## src/rtl/mux_scan_ctrl_pkg.sv

```systemverilog
// Shared types and constants for the 4:1 mux scan controller.
package mux_scan_ctrl_pkg;

  // Controller states; the encodings are fixed so they can be read on a debug bus.
  typedef enum logic [1:0] {
    StIdle   = 2'd0,
    StSettle = 2'd1,
    StDone   = 2'd2
  } scan_state_e;

  // Number of mux inputs scanned per snapshot.
  localparam int unsigned NumCh = 4;

  // Select value of the last channel in a scan.
  localparam logic [1:0] LastCh = 2'd3;

endpackage

```

## src/rtl/mux_settle_cnt.sv

```systemverilog
// Settle-time counter: synchronous clear, enable, wraps to zero on terminal count.
module mux_settle_cnt #(
  parameter int unsigned SETTLE_CYC = 2,
  parameter int unsigned CNT_W      = 2
) (
  input  logic clk,
  input  logic rst_n,
  input  logic clear,
  input  logic enable,
  output logic tc
);

  localparam logic [CNT_W-1:0] TcVal = CNT_W'(SETTLE_CYC - 1);

  logic [CNT_W-1:0] count_q, count_d;

  // Clear wins over enable; the count returns to zero on the terminal cycle.
  always_comb begin
    count_d = count_q;
    if (clear) begin
      count_d = '0;
    end else if (enable) begin
      count_d = (count_q == TcVal) ? '0 : count_q + CNT_W'(1);
    end
  end

  // Count register.
  always_ff @(posedge clk or negedge rst_n) begin
    if (!rst_n) begin
      count_q <= '0;
    end else begin
      count_q <= count_d;
    end
  end

  assign tc = (count_q == TcVal);

endmodule

```

## src/rtl/mux_scan_ctrl.sv

```systemverilog
// Scan controller for a 4:1 mux: steps the select, waits a settle time per channel,
// gathers one bit per channel and hands the 4-bit snapshot over a valid/ack handshake.
module mux_scan_ctrl #(
  parameter int unsigned SETTLE_CYC = 2,
  parameter int unsigned CNT_W      = 2
) (
  input  logic       clk,
  input  logic       rst_n,
  input  logic       start,
  input  logic       cont,
  input  logic       mux_q,
  output logic [1:0] sel,
  output logic [3:0] snapshot,
  output logic       valid,
  input  logic       ack,
  output logic       busy
);

  import mux_scan_ctrl_pkg::*;

  scan_state_e      state_q, state_d;
  logic [1:0]       sel_q, sel_d;
  logic [NumCh-1:0] shadow_q, shadow_d;
  logic [NumCh-1:0] snapshot_q, snapshot_d;
  logic             valid_q, valid_d;
  logic             busy_q, busy_d;
  logic             cnt_clr, cnt_en, cnt_tc;

  mux_settle_cnt #(
    .SETTLE_CYC (SETTLE_CYC),
    .CNT_W      (CNT_W)
  ) u_settle_cnt (
    .clk    (clk),
    .rst_n  (rst_n),
    .clear  (cnt_clr),
    .enable (cnt_en),
    .tc     (cnt_tc)
  );

  // Next-state logic for the scan sequence and the output registers.
  always_comb begin
    state_d    = state_q;
    sel_d      = sel_q;
    shadow_d   = shadow_q;
    snapshot_d = snapshot_q;
    valid_d    = valid_q;
    cnt_clr    = 1'b0;
    cnt_en     = 1'b0;
    unique case (state_q)
      StIdle: begin
        sel_d = '0;
        if (start) begin
          state_d = StSettle;
          cnt_clr = 1'b1;
        end
      end
      StSettle: begin
        cnt_en = 1'b1;
        if (cnt_tc) begin
          shadow_d[sel_q] = mux_q;
          if (sel_q != LastCh) begin
            sel_d = sel_q + 2'd1;
          end else begin
            // Last channel goes straight into the snapshot, not via the shadow.
            snapshot_d = {mux_q, shadow_q[2:0]};
            valid_d    = 1'b1;
            sel_d      = '0;
            state_d    = StDone;
          end
        end
      end
      StDone: begin
        if (valid_q && ack) begin
          valid_d = 1'b0;
          if (cont) begin
            state_d = StSettle;
            cnt_clr = 1'b1;
          end else begin
            state_d = StIdle;
          end
        end
      end
      default: begin
        state_d = StIdle;
      end
    endcase
    busy_d = (state_d != StIdle);
  end

  // State and output registers; every output comes straight from a flop.
  always_ff @(posedge clk or negedge rst_n) begin
    if (!rst_n) begin
      state_q    <= StIdle;
      sel_q      <= '0;
      shadow_q   <= '0;
      snapshot_q <= '0;
      valid_q    <= 1'b0;
      busy_q     <= 1'b0;
    end else begin
      state_q    <= state_d;
      sel_q      <= sel_d;
      shadow_q   <= shadow_d;
      snapshot_q <= snapshot_d;
      valid_q    <= valid_d;
      busy_q     <= busy_d;
    end
  end

  assign sel      = sel_q;
  assign snapshot = snapshot_q;
  assign valid    = valid_q;
  assign busy     = busy_q;

endmodule
```

## config.mk

```make
export PLATFORM = ihp-sg13g2
export DESIGN_NAME = mux_scan_ctrl
export DESIGN_NICKNAME = d
export VERILOG_FILES = /design/src/rtl/mux_scan_ctrl_pkg.sv /design/src/rtl/mux_settle_cnt.sv /design/src/rtl/mux_scan_ctrl.sv
export SDC_FILE = /design/constraint.sdc
export NUM_CORES = 1
export LEC_CHECK = 0
export BUFFER_PORTS_ARGS = -buffer_cell sg13g2_buf_2
export CORE_AREA = 20 20 83 86
export CTS_CLUSTER_SIZE = 4
export DETAILED_ROUTE_END_ITERATION = 6
export DIE_AREA = 0 0 103 106
export PLACE_DENSITY = 0.58
export SLEW_MARGIN = 15
export SYNTH_ARGS = -nofsm -noshare
export SYNTH_HDL_FRONTEND = slang
export SYNTH_SLANG_ARGS = --single-unit
```

## constraint.sdc

```tcl
create_clock -name clk -period 2.6 [get_ports clk]
set_clock_uncertainty 0.15 [all_clocks]
set_input_delay 0 -clock clk [delete_from_list [all_inputs] [get_ports clk]]
set_output_delay 0 -clock clk [all_outputs]
set_load 0.005 [all_outputs]
```

==> impl_metrics.toml <==
[pwr]
swShare_pct = 21.7
p_seq_share_pct = 62.8
peakVddDrop_v = 0.00219
p_int_uw = 590
clkPwrFrac_pct = 11.9
power_density_nw_per_um2 = 509
pwr-share-comb_pct = 25.3
power_leakage_nw = 149
power_switching_uw = 164
finalPower_uw = 754

[placed_design]
portBuffers = 13
gp_congestion = 0.466
dp_hpwl_mm = 1.47
placedCellCount = 72
place_ws_ns = 1.35
detailed_place.area_um2 = 1330

[timing]
fin_tns_setup_ns = 0
setup_viol_count_final = 0
fmax_ghz = 0.775
finalMaxSlewViolations = 0
relSlewSlack_pct = 85.1
tightestPinTransition_ns = 0.375
period_share_pct = 49.6
drv_fanout = 0
layout_min_cycle_time_ns = 1.29
fin_ws_ns = 1.31
rsz0062_at_grt = "no"
hold_viol_final = 0

[critical_path]
path_delay_family = "buffers and inverters"
cp_max_fo = 8
critPathBufInv = 2
crit_path_max_incr_delay_ns = 0.37
cp-end-kind = "register"
r2r-start = "state_q[1]"
crit_start = "state_q[1]"
worst-endpoint-arrival_ns = 1.20
cp-start-kind = "register"
endpoint = "busy"
crit_slowest_cell = "dlygate4sd3_1"
critPathRequiredTime_ns = 2.51
cp_num_cells = 5
reg2reg_depth = 5
r2r_slack_ns = 1.31
r2r_end = "busy"
cp_cell_sequence = "buf_1, nor2b_1, o21ai_1, o21ai_1, dlygate4sd3_1"
crit_top_cell = "o21ai_1"
crit_type = "register to register"

[floorplanning]
die_area_um2 = 10900
die_x_um = 103
nWellTaps = 0
io_pins = 14
core_um2 = 3770
start_util_pct = 32.2
die_h_um = 106
num_rows = 16

[cells_and_area]
fin_area_um2 = 1480
fin_nets = 91
drive_gt1_share_pct = 23.8
fin_cells = 84
area_delta_synth_final_pct = 21.9
n_antenna_cell = 0

[detailed_routing]
detail-route-antenna-nets = 0
drc = 0
wl_mm = 1.96
drt_iter0_markers = 40
via_per_inst = 5.63
drt_pass1_iterations = 4
wl_per_cell_um = 23.3
vias = 473

[cts]
numCtsBuffers = 5
cts.sinks = 15
cts_resized = 0
insertion_delay_ns = 0.19
cts-root-buf = "buf_2"
clock_path_buffers = 2
htreeDepth = 2
path_clk_slew_ns = 0.05
cts_tree = "done"

[yosys]
synthXorXnorAreaFrac_pct = 1.19
synth_top_area_share_pct = 60.4
yosys.area_share.simple_pct = 16.1
netlist_area_um2 = 1220
synthMuxAreaShare_pct = 11.9
yosysSeqAreaShare_pct = 60.4
synth_compound_area_share_pct = 7.76
synth_comb_area_leader = "simple AND/OR/NAND/NOR gates"
synth_top_area_cell = "dfrbpq_1"
synth_nets = 64
synthMostInstantiatedCell = "dfrbpq_1"
synth_ff_type = "dfrbpq_1"
syn_inst = 58
syn_avg_cell_area_um2 = 21.0
synth-seq-cells = 15
ys_top_cells_by_area = "dfrbpq_1 60%, mux2_1 12%, a21o_1 3.1%, nand2b_1 3.0%, o21ai_1 3.0%"
yosysWarningCount = 1
ys_types = 19
yosys-top-cells-count = "15 x dfrbpq_1, 8 x mux2_1, 4 x nand2b_1, 4 x nor2_1, 4 x o21ai_1"

[global_route]
grt_pass1_wl_mm = 3.17
grt.total_usage_pct = 2.91
antenna_found_initial = 0
grt_start_max_net_pins = 9
grt-ovfl-total = 0
grt_pass1_vias = 507

[outcome]
run_status = "complete, no violations"

[worst_hold_path]
min_path_type = "register to register"
hold_depth = 2

[flow_run]
drv_cap = 0
==> final cells by class <==
| cell class | instances | area, um^2 |
|---|---|---|
| fillers | 246 | 2290 |
| multi-input cells | 39 | 450 |
| flip-flops and latches | 15 | 735 |
| clock buffers | 5 | 45.4 |
| repair buffers | 21 | 230 |
| clock inverters | 1 | 5.44 |
| inverters | 3 | 16.3 |
==> worst min path at each step <==
stage / start / endpoint / slack [ns]
after floorplan: ack / valid / -0.08
after global placement: ack / valid / 0.007
after detailed placement: ack / valid / 0.003
after CTS: u_settle_cnt.count_q[1] / u_settle_cnt.count_q[1] / 0.17
after global routing: snapshot[0] / snapshot[0] / 0.18
final: u_settle_cnt.count_q[1] / u_settle_cnt.count_q[1] / 0.16
==> tightest hold or removal path, cell delays in order (launching register included) <==
cell	delay, ns
dfrbpq_1	0.20
o21ai_1	0.05
nor2_1	0.03
==> cell usage in the layout, fill, tap and decap left out <==
cell            n
nand2_1         3
dfrbpq_1       15
inv_1           4
xnor2_1         1
nand3b_1        1
nand4_1         2
o21ai_1         4
nor4_1          2
nor2b_1         1
a21o_1          3
dlygate4sd3_1   6
buf_1           2
nand2b_1        4
mux2_1          8
a22oi_1         1
nor2_1          4
nor3_1          1
nor2b_2         2
buf_2          18
and2_1          1
a21oi_1         1
==> registers in the layout, indices dropped and copies added (netlist names) <==
name                  cells
snapshot                  4
busy                      1
valid                     1
sel                       2
state_q                   2
shadow_q                  3
u_settle_cnt.count_q      2
==> routing by layer <==
layer,part of all wire (%),track usage [%],up-vias,wire length [um]
Metal3,42,4.51,4,830
Metal4,1.0,0,0,20
Metal1,-,-,266,-
Metal5,0,0,-,0
Metal2,57,7.59,203,1110
==> power groups by stage <==
stage	clock network, mW	registers [mW]	logic, mW
floorplan	0	0.472	0.121
global placement	0	0.478	0.183
detailed placement	0	0.480	0.184
CTS	0.0942	0.476	0.195
global route	0.105	0.483	0.212
finish	0.0900	0.474	0.190
==> stage by stage <==
stage          hold slack (ns)  utilization (%)
6_report                 0.163             39.3
5_1_grt                  0.179             39.3
4_1_cts                  0.168             39.3
3_5_place_dp           0.00344             35.3
3_3_place_gp           0.00699             35.3
2_1_floorplan          -0.0811                -
==> kinds of logic (layout without fill, tap and decap cells) <==
group | Yosys count | in the layout
and+or+nand+nor | 21 | 21
xor gates and xnor gates | 1 | 1
muxes | 8 | 8
DFF | 15 | 15
AOI/OAI and AO/OA | 9 | 9
buffers and inverters | 4 | 30
==> timing repair <==
action / CTS / global route
hold endpoints to repair: 16 / 0
setup buffers: 0 / 0
hold buffers: 6 / 0
No activity file was read; power rests on OpenSTA's default activity.
